$ cat src/rtl/load_store_queue_pkg.sv
// Purpose: shared types, funct3 codes and lane helpers for the load/store queue.
// Latency: n/a (types and pure functions only).
// Backpressure: n/a.
package load_store_queue_pkg;

  localparam int C_XLEN = 32;

  // RV32I load/store size and sign encodings
  localparam logic [2:0] F3_B  = 3'b000;
  localparam logic [2:0] F3_H  = 3'b001;
  localparam logic [2:0] F3_W  = 3'b010;
  localparam logic [2:0] F3_BU = 3'b100;
  localparam logic [2:0] F3_HU = 3'b101;

  typedef enum logic [1:0] {
    IDLE = 2'd0,
    REQ  = 2'd1,
    WB   = 2'd2
  } t_lsq_state;

  typedef struct packed {
    logic              is_store;
    logic [2:0]        funct3;
    logic [4:0]        regd_addr;
    logic [C_XLEN-1:0] data;
    logic [C_XLEN-1:0] addr;
  } t_lsq_entry;

  // Unknown size codes, unsigned stores and misaligned halfword/word accesses
  // never reach memory.
  function automatic logic lsq_illegal(input t_lsq_entry e);
    logic bad_code;
    logic misaligned;
    bad_code   = (e.funct3 == 3'b011) || (e.funct3 == 3'b110) || (e.funct3 == 3'b111) ||
                 (e.is_store && ((e.funct3 == F3_BU) || (e.funct3 == F3_HU)));
    misaligned = ((e.funct3 == F3_H) || (e.funct3 == F3_HU)) ? e.addr[0] :
                 (e.funct3 == F3_W) ? (e.addr[1:0] != 2'b00) : 1'b0;
    return bad_code || misaligned;
  endfunction

  // Byte enables follow the access size; bit 2 of funct3 (unsigned) does not
  // change which lanes are touched.
  function automatic logic [3:0] lsq_be(input logic [2:0] f3, input logic [1:0] a);
    logic [3:0] be;
    case (f3[1:0])
      2'b00:   be = 4'b0001 << a;
      2'b01:   be = a[1] ? 4'b1100 : 4'b0011;
      default: be = 4'b1111;
    endcase
    return be;
  endfunction

  // Store data is replicated across every lane so the byte enables alone
  // decide which bytes land.
  function automatic logic [C_XLEN-1:0] lsq_wdata(input logic [2:0] f3,
                                                   input logic [C_XLEN-1:0] d);
    logic [C_XLEN-1:0] w;
    case (f3[1:0])
      2'b00:   w = {4{d[7:0]}};
      2'b01:   w = {2{d[15:0]}};
      default: w = d;
    endcase
    return w;
  endfunction

  // Pick the addressed byte/halfword out of the read word and extend it.
  function automatic logic [C_XLEN-1:0] lsq_load_ext(input logic [2:0] f3,
                                                      input logic [1:0] a,
                                                      input logic [C_XLEN-1:0] w);
    logic [7:0]        b;
    logic [15:0]       h;
    logic [C_XLEN-1:0] r;
    case (a)
      2'd0:    b = w[7:0];
      2'd1:    b = w[15:8];
      2'd2:    b = w[23:16];
      default: b = w[31:24];
    endcase
    h = a[1] ? w[31:16] : w[15:0];
    case (f3)
      F3_B:    r = {{24{b[7]}}, b};
      F3_BU:   r = {24'd0, b};
      F3_H:    r = {{16{h[15]}}, h};
      F3_HU:   r = {16'd0, h};
      default: r = w;
    endcase
    return r;
  endfunction

endpackage

$ cat src/rtl/load_store_queue_fifo.sv
// Purpose: generic synchronous FIFO with head peek, full/empty and occupancy.
// Latency: a pushed entry is visible at head the cycle after the push edge.
// Backpressure: push ignored while full, pop ignored while empty.
module lsq_fifo #(
  parameter int WIDTH = 8,
  parameter int DEPTH = 4
) (
  input  logic                     clk_i,
  input  logic                     reset_i,
  input  logic                     push_i,
  input  logic [WIDTH-1:0]         push_dat_i,
  input  logic                     pop_i,
  output logic [WIDTH-1:0]         head_o,
  output logic                     full_o,
  output logic                     empty_o,
  output logic [$clog2(DEPTH):0]   count_o
);

  localparam int PTR_W = $clog2(DEPTH);
  localparam int CNT_W = PTR_W + 1;

  logic [WIDTH-1:0] mem [DEPTH];
  logic [PTR_W-1:0] wr_ptr;
  logic [PTR_W-1:0] rd_ptr;
  logic [CNT_W-1:0] count;
  logic             do_push;
  logic             do_pop;

  assign full_o  = (count == CNT_W'(DEPTH));
  assign empty_o = (count == '0);
  assign count_o = count;
  assign head_o  = mem[rd_ptr];
  assign do_push = push_i && !full_o;
  assign do_pop  = pop_i && !empty_o;

  // Storage array; contents need no reset because count gates visibility.
  always_ff @(posedge clk_i) begin
    if (do_push) begin
      mem[wr_ptr] <= push_dat_i;
    end
  end

  // Pointers wrap naturally at the power-of-two depth; count tracks occupancy.
  always_ff @(posedge clk_i or posedge reset_i) begin
    if (reset_i) begin
      wr_ptr <= '0;
      rd_ptr <= '0;
      count  <= '0;
    end else begin
      if (do_push) wr_ptr <= wr_ptr + 1'b1;
      if (do_pop)  rd_ptr <= rd_ptr + 1'b1;
      case ({do_push, do_pop})
        2'b10:   count <= count + 1'b1;
        2'b01:   count <= count - 1'b1;
        default: count <= count;
      endcase
    end
  end

endmodule

$ cat src/rtl/load_store_queue.sv
// Purpose: in-order load/store queue issuing to the data-memory port, with load write-back and fault flagging.
// Latency: store >= 2 cycles, load >= 3 cycles from reaching head; faults strobe the cycle after the head is checked.
// Backpressure: ex_lq_full_o blocks the execute stage; dmem_ack_i stalls the head in REQ indefinitely.
module load_store_queue
  import load_store_queue_pkg::*;
#(
  parameter int P_DEPTH = 4
) (
  input  logic              clk_i,
  input  logic              reset_i,
  input  logic              clk_en_i,
  output logic              ex_lq_full_o,
  input  logic              ex_lq_wr_i,
  input  logic              ex_sq_wr_i,
  input  logic [2:0]        ex_funct3_i,
  input  logic [4:0]        ex_regd_addr_i,
  input  logic [C_XLEN-1:0] ex_regs2_data_i,
  input  logic [C_XLEN-1:0] ex_addr_i,
  output logic              dmem_req_o,
  output logic              dmem_we_o,
  output logic [C_XLEN-1:0] dmem_addr_o,
  output logic [3:0]        dmem_be_o,
  output logic [C_XLEN-1:0] dmem_wdata_o,
  input  logic              dmem_ack_i,
  input  logic [C_XLEN-1:0] dmem_rdata_i,
  output logic              regd_wr_o,
  output logic [4:0]        regd_addr_o,
  output logic [C_XLEN-1:0] regd_data_o,
  output logic              hvec_fault_o,
  output logic [C_XLEN-1:0] hvec_fault_addr_o,
  output logic              empty_o
);

  localparam int C_CNT_W = $clog2(P_DEPTH) + 1;

  t_lsq_state         state_q;
  t_lsq_state         state_d;
  t_lsq_entry         push_entry;
  t_lsq_entry         head;
  logic               fifo_push;
  logic               fifo_pop;
  logic               fifo_full;
  logic               fifo_empty;
  logic [C_CNT_W-1:0] fifo_count;
  logic               head_illegal;
  logic               pop_req;
  logic               fault_set;
  logic               wb_capture;
  logic               fault_q;
  logic [C_XLEN-1:0]  fault_addr_q;
  logic [4:0]         regd_addr_q;
  logic [C_XLEN-1:0]  regd_data_q;

  // A store wins when both push strobes are raised together.
  always_comb begin
    push_entry           = '0;
    push_entry.is_store  = ex_sq_wr_i;
    push_entry.funct3    = ex_funct3_i;
    push_entry.regd_addr = ex_regd_addr_i;
    push_entry.data      = ex_regs2_data_i;
    push_entry.addr      = ex_addr_i;
  end

  assign fifo_push    = clk_en_i && (ex_lq_wr_i || ex_sq_wr_i) && !fifo_full;
  assign fifo_pop     = clk_en_i && pop_req;
  assign head_illegal = lsq_illegal(head);

  lsq_fifo #(
    .WIDTH ($bits(t_lsq_entry)),
    .DEPTH (P_DEPTH)
  ) u_fifo (
    .clk_i      (clk_i),
    .reset_i    (reset_i),
    .push_i     (fifo_push),
    .push_dat_i (push_entry),
    .pop_i      (fifo_pop),
    .head_o     (head),
    .full_o     (fifo_full),
    .empty_o    (fifo_empty),
    .count_o    (fifo_count)
  );

  // The full flag is purely registered state, so it has no path from the inputs.
  assign ex_lq_full_o = fifo_full;
  assign empty_o      = fifo_empty && (state_q == IDLE);
  assign regd_wr_o    = (state_q == WB);
  assign regd_addr_o  = regd_addr_q;
  assign regd_data_o  = regd_data_q;
  assign hvec_fault_o      = fault_q;
  assign hvec_fault_addr_o = fault_addr_q;

  // Full flag and occupancy must always agree.
  assert property (@(posedge clk_i) disable iff (reset_i)
                   fifo_full == (fifo_count == C_CNT_W'(P_DEPTH)));

  // FSM state register; holds while the clock enable is low.
  always_ff @(posedge clk_i or posedge reset_i) begin
    if (reset_i) begin
      state_q <= IDLE;
    end else if (clk_en_i) begin
      state_q <= state_d;
    end
  end

  // Next-state: legal heads go to REQ, faulting heads are dropped in IDLE.
  always_comb begin
    state_d = state_q;
    case (state_q)
      IDLE: begin
        if (!fifo_empty && !head_illegal) state_d = REQ;
      end
      REQ: begin
        if (dmem_ack_i) state_d = head.is_store ? IDLE : WB;
      end
      WB:      state_d = IDLE;
      default: state_d = IDLE;
    endcase
  end

  // Outputs: memory port driven straight from the head so it is stable until ack.
  always_comb begin
    dmem_req_o   = 1'b0;
    dmem_we_o    = 1'b0;
    dmem_addr_o  = '0;
    dmem_be_o    = '0;
    dmem_wdata_o = '0;
    pop_req      = 1'b0;
    fault_set    = 1'b0;
    wb_capture   = 1'b0;
    case (state_q)
      IDLE: begin
        if (!fifo_empty && head_illegal) begin
          fault_set = 1'b1;
          pop_req   = 1'b1;
        end
      end
      REQ: begin
        dmem_req_o   = 1'b1;
        dmem_we_o    = head.is_store;
        dmem_addr_o  = {head.addr[C_XLEN-1:2], 2'b00};
        dmem_be_o    = lsq_be(head.funct3, head.addr[1:0]);
        dmem_wdata_o = head.is_store ? lsq_wdata(head.funct3, head.data) : '0;
        if (dmem_ack_i) begin
          pop_req    = 1'b1;
          wb_capture = !head.is_store;
        end
      end
      default: ;
    endcase
  end

  // Fault strobe and write-back registers; all hold while the clock enable is low.
  always_ff @(posedge clk_i or posedge reset_i) begin
    if (reset_i) begin
      fault_q      <= 1'b0;
      fault_addr_q <= '0;
      regd_addr_q  <= '0;
      regd_data_q  <= '0;
    end else if (clk_en_i) begin
      fault_q <= fault_set;
      if (fault_set) fault_addr_q <= head.addr;
      if (wb_capture) begin
        regd_addr_q <= head.regd_addr;
        regd_data_q <= lsq_load_ext(head.funct3, head.addr[1:0], dmem_rdata_i);
      end
    end
  end

endmodule

$ cat config.mk
export PLATFORM = asap7
export DESIGN_NAME = load_store_queue
export DESIGN_NICKNAME = d
export VERILOG_FILES = /design/src/rtl/load_store_queue_pkg.sv /design/src/rtl/load_store_queue_fifo.sv /design/src/rtl/load_store_queue.sv
export SDC_FILE = /design/constraint.sdc
export NUM_CORES = 1
export LEC_CHECK = 0
export BUFFER_PORTS_ARGS = -buffer_cell BUFx2_ASAP7_75t_R
export CAP_MARGIN = 0
export CORE_MARGIN = 1.5
export CORE_UTILIZATION = 55
export CORNER = TC
export CTS_CLUSTER_SIZE = 40
export DETAILED_ROUTE_END_ITERATION = 10
export GPL_TIMING_DRIVEN = 0
export PLACE_DENSITY_LB_ADDON = 0.15
export SYNTH_ARGS = -nofsm -noshare
export SYNTH_HDL_FRONTEND = slang
export SYNTH_SLANG_ARGS = --single-unit
$ cat constraint.sdc
# times in ps, capacitances in fF
create_clock -name clk_i -period 416 [get_ports clk_i]
set_clock_uncertainty 10 [all_clocks]
set_input_delay 20.8 -clock clk_i [delete_from_list [all_inputs] [get_ports clk_i]]
set_output_delay 20.8 -clock clk_i [all_outputs]
set_load 5 [all_outputs]
==> results.ini, run 1 <==
[global_route]
m3_usage_pct=29.0
grt_first_pass_wirelength_um=11000
overflow=0
busiest_layer=M2
gr-usage-m2_pct=33.1
grt_pass1_vias=20200
grt_max_degree=41
grt_use_total_pct=13.9
use_m4_pct=3.14

[critical_path]
cp_max_fo=7
r2r-end=hvec_fault_addr_o[14]
cp-start-kind=flip-flop
critPathCaptureType=output pin
critPathRequiredTime_ps=385
critical_path_class=flip-flop to output pin
cp_data_arrival_time_ps=415
reg2reg_depth=12
worstSetupEndpoint=dmem_wdata_o[15]
reg2reg_from=u_fifo.rd_ptr[1]
r2r_slack_ps=-21
crit_start=u_fifo.rd_ptr[1]

[route]
wl_um=7280
vias=22000
drc_errors=0
drt-pass1-iter-count=6
post_drt_wl_per_cell_um=2.40
m3_length_um=3540
m2_length_um=2550
drtIter0Drc=432
viasPerCell=7.27
route.m4.wl_um=979
ant_nets=0

[die]
die_height_um=24.6
initial_core_util_pct=55.7
ios=253
dieArea_um2=604
rows=79
core_um2=460
die_x_um=24.6

[cts]
numCtsBuffers=21
cts-root-buf=BUFx8
h-tree-depth=1
clk_pin_slew_ps=17
cts.sinks=371
cts_tree=built
insertion_delay_ps=94
clockBufferDepth=3

[logic_synthesis]
yosysSeqAreaShare_pct=44.9
synth_area_um2=256
syn_inst=1972
ys_types=33
yosys_warnings=1
synth_area_per_cell_um2=0.130
ys_seq_elements=371
postSynth.asyncResetShare_pct=21.3
synth_ff_type=DFFHQNx1

[timing]
fmax_mhz=2240
fin_hold_ws_ps=6.38
fin_crit_sh_pct=107
min_period_ps=446
tns_ps=-1273
slew_headroom_pct=42.1
drv_slew=0
finalHoldViolations=0
rsz0062_at_grt=yes
worst_slew_pin_slew_ps=185
final.setup.worst_slack_ps=-30.0
setup_violations=110

[placed_design]
placedCellCount=2460
place_congestion=0.591
dpl_cell_area_um2=283
dp_hpwl_um=4910
portBuffers=250

[layout]
instances_no_fill=3028
n_antenna_cell=0
final_core_util_pct=73.5
postLayoutCellArea_um2=338
final_cell_mix=BUFx2 (789), AO21x1 (398), NOR2x1 (296)
final_common_cell=BUFx2
fin_nets=2966
area_delta_synth_final_pct=31.8
drive_above_1_share_pct=46.3

[worst_hold_path]
hp-class=input pin to flip-flop
hold_depth=6

[outcome]
status=finished, violations left
violations=setup timing

[pwr]
power.density_nw_per_um2=23400
ir_drop_mv=12.7
p_leak_nw=284

[flow_run]
cap_violations=0

==> registers in the layout (all words and copies together) (netlist names) <==
register,count
u_fifo.mem,292
regd_data_o,32
hvec_fault_o,1
u_fifo.wr_ptr,2
hvec_fault_addr_o,32
u_fifo.rd_ptr,2
u_fifo.count_o,3
regd_addr_o,5
state_q,2
==> Yosys cell counts, types with 53 or more instances <==
| master | instances | area, um2 |
|---|---|---|
| AO21x1 | 400 | 35.0 |
| NOR2x1 | 298 | 26.1 |
| DFFHQNx1 | 292 | 85.1 |
| INVx1 | 179 | 7.83 |
| BUFx2 | 140 | 10.2 |
| OA211x2 | 121 | 14.1 |
| NAND2x1 | 102 | 8.92 |
| AND2x2 | 80 | 7.00 |
| DFFASRHQNx1 | 79 | 29.9 |
| OAI21x1 | 58 | 6.77 |
| OR2x2 | 57 | 4.99 |
| OA21x2 | 53 | 5.41 |
==> kinds of logic after synthesis <==
kind of cell	count (synthesis)	synth area share [%]
AO/OA/AOI/OAI	686	27.3
XOR/XNOR	7	0.450
buffers and inverters	329	7.50
flip-flops	371	44.9
other	2	0.0342
AND/OR/NAND/NOR	577	19.8
==> worst max-delay path, stage by stage, from the launching register on <==
cell,delay [ps]
DFFASRHQNx1,69
BUFx3,31
BUFx6f,22
AND2x4,20
AO211x2,28
AND2x4,25
BUFx6f,20
BUFx6f,20
AO21x1,21
OA211x2,41
BUFx6f,22
==> final cells by class <==
| cell class | count | area [um2] |
|---|---|---|
| multi-input combinational | 1270 | 123 |
| buffer | 148 | 14.3 |
| timing repair buffer | 784 | 60.8 |
| inverter | 179 | 7.89 |
| tap | 158 | 4.61 |
| clock inverter | 9 | 1.06 |
| tie | 81 | 3.54 |
| clock buffer | 28 | 7.71 |
| fill | 2313 | 122 |
| sequential | 371 | 115 |
==> worst min path at each step <==
stage	slack (ps)	from	to
final	6	dmem_ack_i	u_fifo.count_o[1]
after detailed placement	35	clk_en_i	hvec_fault_o
after global routing	2	dmem_rdata_i[22]	regd_data_o[6]
after floorplan	7	clk_en_i	hvec_fault_o
after CTS	3	dmem_ack_i	u_fifo.count_o[1]
after global placement	34	clk_en_i	hvec_fault_o
==> metrics by stage <==
step	setup slack, ps	total power [mW]
after floorplan	33.5	5.65
after global placement	-12.2	6.33
after detailed placement	-10.8	6.37
after CTS	-27.9	7.68
after global routing	-38.2	8.13
final	-30.0	7.91
==> repair_timing <==
item	in CTS	in global routing
setup endpoints to repair	116	119
resized for setup	177	55
gates cloned	5	3
hold buffers	477	0
setup buffers	26	23
endpoints found under the hold margin	372	0
pin swaps	30	14
==> report_power, final <==
group,total (mW),switching (mW),internal [mW]
Clock,0.791,0.387,0.404
Sequential,2.42,0.379,2.04
Combinational,4.70,2.31,2.39
Total,7.91,3.08,4.83
==> routing by layer <==
metal | vias up | share of wire [%]
M7 | - | 0
M6 | 0 | 0.014
M5 | 2 | 2.8
M4 | 207 | 13
M3 | 1807 | 49
M2 | 11800 | 35
M1 | 8202 | -
Note: power is estimated with default switching activity, not from simulation.
==> inputs of run 2 (changes only) <==
- ABC_AREA: unset -> 1
==> run 2 against run 1 <==
Effect of this change: global-route usage decreased by 0.18 points; highest routed layer is now M7; combinational power fell by 8.3%; the run still ends with setup timing unresolved; largest power group unchanged; design area grew 2.7%.
==> results.ini, run 2 <==
[logic_synthesis]
yosys.area.top_type_share_pct=32.2
yosys-top-cells-area=DFFHQNx1 (32%), AO21x1 (14%), DFFASRHQNx1 (11%), NOR2x1 (8.3%), OA21x2 (6.8%)
syn_inst=2140
ys_types=38
yosysMostFrequentCell=AO21x1
postSynth.asyncResetShare_pct=21.3
yosys.area.top_type=DFFHQNx1
synthTopCellsByCount=AO21x1 (436), INVx1 (310), DFFHQNx1 (292)
synth_ff_type=DFFHQNx1
synth_area_per_cell_um2=0.124
yosysSeqAreaShare_pct=43.5
ys_seq_elements=371
yosys_warnings=1
synth_area_um2=265

[timing]
min_period_ps=439
finalHoldViolations=0
fin_crit_sh_pct=106
setup_violations=50
rsz0062_at_grt=yes
tns_ps=-434
drv_slew=0
slew_headroom_pct=66.6
fmax_mhz=2280
worst_slew_pin_slew_ps=107
final.setup.worst_slack_ps=-23.5
fin_hold_ws_ps=1.22

[cts]
cts.sinks=371
h-tree-depth=1
clk_pin_slew_ps=21
cts-root-buf=BUFx8
numCtsBuffers=21
cts_tree=built
clockBufferDepth=3
insertion_delay_ps=93

[layout]
area_delta_synth_final_pct=31.1
final_common_cell=BUFx2
fin_nets=3050
largest_register=u_fifo.mem
seq_area_um2=115
final_cell_mix=BUFx2 (619), AO21x1 (435), INVx1 (303)
multiInputGateArea_um2=127
fill_cells=2366
largest_register_ffs=292
n_antenna_cell=0
drive_above_1_share_pct=40.0
postLayoutCellArea_um2=347

[die]
die_x_um=24.9
dieArea_um2=622
rows=80
initial_core_util_pct=56.0
die_height_um=24.9
core_um2=472
ios=253

[pwr]
power.density_nw_per_um2=21100
power_mw=7.31
p_leak_nw=308
ir_drop_mv=13.6

[critical_path]
cp_data_arrival_time_ps=409
cp-start-kind=flip-flop
critPathRequiredTime_ps=385
critPathCaptureType=output pin
critical_path_class=flip-flop to output pin
cp_max_fo=8

[route]
post_drt_wl_per_cell_um=2.41
drc_errors=0
wl_um=7510
ant_nets=0
viasPerCell=7.25
vias=22600
drt-pass1-iter-count=4
drtIter0Drc=454

[flow_run]
cap_violations=0

[outcome]
status=finished, violations left
violations=setup timing

[placed_design]
dp_hpwl_um=5040
portBuffers=250
dpl_cell_area_um2=292
place_congestion=0.602

[global_route]
grt_first_pass_wirelength_um=11000
grt_use_total_pct=13.7
grt_max_degree=38
grt_pass1_vias=20600
overflow=0

[worst_hold_path]
hp-class=input pin to flip-flop

==> run 2: cell count changes in the layout (fill, tap and decap cells not counted), sizes merged, moves of 21 or more <==
| cell | previous run | this run |
|---|---|---|
| AND3 | 14 | 47 |
| AO21 | 400 | 436 |
| AOI21 | 0 | 37 |
| AOI22 | 11 | 36 |
| BUF | 960 | 872 |
| INV | 187 | 321 |
| NAND2 | 102 | 198 |
| NOR2 | 298 | 255 |
| OA21 | 53 | 175 |
| OA211 | 121 | 5 |
| OAI21 | 58 | 19 |
| OR2 | 57 | 0 |
| OR3 | 23 | 2 |
==> run 2: logic make-up (layout without fill, tap and decap cells) <==
group                  after synthesis  after routing  synth area share [%]
AND/OR/NAND/NOR                    566            566                  19.0
other                                2             81                0.0331
AO/OA/AOI/OAI                      738            738                  27.5
buffers and inverters              457           1193                  9.61
XOR/XNOR                             6              6                 0.369
flip-flops                         371            371                  43.5
==> run 2: what timing repair did <==
| action | 4_1_cts | 5_1_grt |
|---|---|---|
| endpoints found under the setup margin | 99 | 150 |
| setup buffers | 43 | 31 |
| hold buffers | 364 | 0 |
| cloned | 3 | 7 |
| gates resized for setup | 215 | 138 |
| endpoints found under the hold margin | 371 | 0 |
| pin swaps | 27 | 42 |
==> run 2: stage by stage <==
stage	std cells	worst slack, ps	utilization (%)
floorplan	2219	41.0	-
global placement	2629	1.13	61.6
detailed placement	2631	-1.26	61.7
CTS	3079	-22.3	71.4
global route	3115	-32.3	73.4
finish	3115	-23.5	73.4
==> run 2: area by class of cell <==
class	instances	area share, %
buffer	141	4.56
clock buffer	32	2.36
clock inverter	6	0.156
inverter	315	4.09
multi-input combinational	1310	36.6
sequential	371	33.2
tap	160	1.35
tie	81	1.02
timing repair buffer	699	16.7
==> run 2: final timing paths <==
| kind | start | to | slack [ps] | cells after the start |
|---|---|---|---|---|
| worst min register to register | regd_data_o[17] | regd_data_o[17] | 48 | 1 |
| min in group asynchronous | reset_i | hvec_fault_addr_o[17] | 5 | 7 |
| worst min-delay path | ex_addr_i[13] | u_fifo.mem[2][13] | 1 | 6 |
| max in group asynchronous | reset_i | regd_data_o[6] | 317 | 8 |
| worst max-delay path | u_fifo.rd_ptr[1] | dmem_wdata_o[15] | -23 | 12 |
| worst max register to register | u_fifo.rd_ptr[1] | hvec_fault_addr_o[14] | -12 | 18 |
==> run 2: critical path: stages, from the launching register on <==
cell         delay, ps
DFFASRHQNx1         70
BUFx6f              27
INVx6               11
BUFx12f             20
NOR2x2              12
NOR2x2              15
NOR2x2              19
NOR2x2              24
INVx3               16
BUFx6f              23
AND2x2              22
OA21x2              26
BUFx6f              21
==> run 2: where the power goes <==
part,total (mW),leakage [nW],internal [mW],switching (mW)
Clock,0.795,13.2,0.417,0.378
Combinational,4.31,214,2.10,2.21
Sequential,2.21,80.8,1.93,0.278
Total,7.31,308,4.45,2.86
==> run 2: per-layer routing <==
metal	vias up	GRT usage, %	wire length [um]
M3	1789	29.3	3720
M4	244	2.28	918
M6	2	0	3
M1	8374	-	-
M7	-	0	1
M2	12200	32.6	2610
M5	4	2.54	245
==> inputs of run 3 (changes only) <==
- RECOVER_POWER: unset -> 50
==> run 3 against run 2 <==
Effect of this change: the flow still finishes with violations (setup timing); critical endpoint unchanged; cell count did not move; sequential cell count did not move; sequential power barely moved; register-to-register slack got worse by 6 ps; critical path depth did not move; global-route usage did not move; count of clock-buffer cells in the layout did not move; maximum frequency fell by 0.46%; die area did not move; first-iteration DRC count rose by 3.7%; setup slack got worse by 2.0 ps; utilization fell by 0.16 points.
==> results.ini, run 3 (synthesis results as in run 2) <==
[timing]
min_period_ps=442
setup_violations=112
fin_hold_ws_ps=3.80
finalHoldViolations=0
fmax_mhz=2260
worst_slew_pin_slew_ps=172
fin_crit_sh_pct=106
final.setup.worst_slack_ps=-25.5
drv_slew=0
slew_headroom_pct=46.2
rsz0062_at_grt=yes

[route]
route.m4.wl_um=927
post_drt_wl_per_cell_um=2.41
drt-pass1-iter-count=4
wl_um=7510
vias=22500
ant_nets=0
drc_errors=0
drtIter0Drc=471
viasPerCell=7.24
m2_length_um=2610
m3_length_um=3720

[critical_path]
max_stage_delay_ps=71
critPathCaptureType=output pin
critPathBufInv=6
crit_family=buffers and inverters
crit_path_cell_trace=BUFx6f -> INVx6 -> BUFx12f -> NOR2x2 -> NOR2x2 -> NOR2x2 -> NOR2x2 -> INVx3 -> BUFx6f -> AND2x2 -> OA21x2 -> BUFx6f
critical_path_class=flip-flop to output pin
cp_data_arrival_time_ps=411
cp_slowest_cell=DFFASRHQNx1
cp-start-kind=flip-flop
crit_path_frequent_cell=NOR2x2
critPathRequiredTime_ps=385
cp_max_fo=8

[layout]
largest_register_ffs=292
n_antenna_cell=0
largest_register=u_fifo.mem
final_cell_mix=BUFx2 (632), AO21x1 (435), INVx1 (305)
drive_above_1_share_pct=39.9
area_delta_synth_final_pct=30.8
final_core_util_pct=73.3
fin_nets=3050
final_common_cell=BUFx2

[flow_run]
cap_violations=0

[cts]
numCtsBuffers=21
clk_pin_slew_ps=22
cts.sinks=371
cts-root-buf=BUFx8
cts_tree=built
h-tree-depth=1
insertion_delay_ps=96
clockBufferDepth=3

[pwr]
pwr-share-comb_pct=58.9
p_leak_nw=307
seqPwrFrac_pct=30.2
swShare_pct=39.2
power_mw=7.31
clockPowerShare_pct=10.9
power.density_nw_per_um2=21100
p_switching_mw=2.86
ir_drop_mv=13.6
p_int_mw=4.44

[die]
initial_core_util_pct=56.0
dieArea_um2=622
rows=80
die_height_um=24.9
core_um2=472
die_x_um=24.9
ios=253

[outcome]
status=finished, violations left
violations=setup timing

[global_route]
grt_use_total_pct=13.7
overflow=0
grt_first_pass_wirelength_um=11000
grt_max_degree=38
grt_pass1_vias=20600

[placed_design]
portBuffers=250
place_congestion=0.602
dp_hpwl_um=5040

[worst_hold_path]
hp-class=input pin to flip-flop

## run 3: changes by cell type in the layout (fill, tap and decap cells not counted)
cell,before,now
AND2x2,44,45
INVx2,6,5
BUFx3,122,111
INVx1,303,305
BUFx2,619,632
AND2x4,16,15
INVx3,5,4
BUFx16f,20,18
## run 3: tightest hold or removal path, stage by stage
cell and delay, ps:
BUFx2 15, BUFx2 17, BUFx2 17, INVx1 19, NOR2x1 16, AO21x1 19
## run 3: power groups by stage
stage / Sequential (mW) / Clock, mW / Combinational, mW
2_1_floorplan: 2.20 / 0 / 2.89
3_3_place_gp: 2.22 / 0 / 3.44
3_5_place_dp: 2.23 / 0 / 3.47
4_1_cts: 2.20 / 0.794 / 3.93
5_1_grt: 2.23 / 0.821 / 4.45
6_report: 2.21 / 0.795 / 4.31
## run 3: path summary, 6_finish.rpt
kind	start	endpoint	slack (ps)	cells past startpoint
worst max-delay path	u_fifo.rd_ptr[1]	dmem_wdata_o[15]	-26	12
worst min-delay path	ex_addr_i[13]	u_fifo.mem[1][13]	4	6
worst max register to register	u_fifo.rd_ptr[1]	hvec_fault_addr_o[14]	-17	18
worst min register to register	regd_data_o[17]	regd_data_o[17]	48	1
max in group asynchronous	reset_i	regd_addr_o[1]	223	8
min in group asynchronous	reset_i	hvec_fault_addr_o[22]	25	7
## run 3: area by class of cell
cell class                      count  area (um2)
Buffer                            141        15.7
Clock buffer                       32        8.18
Clock inverter                      6       0.539
Fill cell                        2369         126
Inverter                          315        14.1
Multi-Input combinational cell   1310         127
Sequential cell                   371         115
Tap cell                          160        4.67
Tie cell                           81        3.54
Timing Repair Buffer              699        57.3
## run 3: timing repair
item,CTS,global route
pin swaps,27,42
resized for setup,215,138
setup endpoints to repair,99,150
setup buffers,43,31
hold buffers,364,0
cloned,3,7
hold endpoints to repair,371,0
## run 3: through the flow
| step | setup TNS, ps | area [um2] | std cells | worst slack [ps] |
|---|---|---|---|---|
| after detailed placement | -2.91 | 292 | 2631 | -1.26 |
| after CTS | -347 | 337 | 3079 | -22.3 |
| after global placement | 0 | 291 | 2629 | 1.13 |
| after global routing | -1742 | 346 | 3115 | -32.3 |
| after floorplan | 0 | 268 | 2219 | 41.0 |
| final | -775 | 346 | 3115 | -25.5 |
## run 3: routing by layer
metal	share of wire, %	GRT usage [%]	up-vias
M6	0	0	2
M2	35	32.6	12200
M1	-	-	8375
M5	3.3	2.54	2
M3	50	29.3	1771
M4	12	2.28	234
M7	0.013	0	-
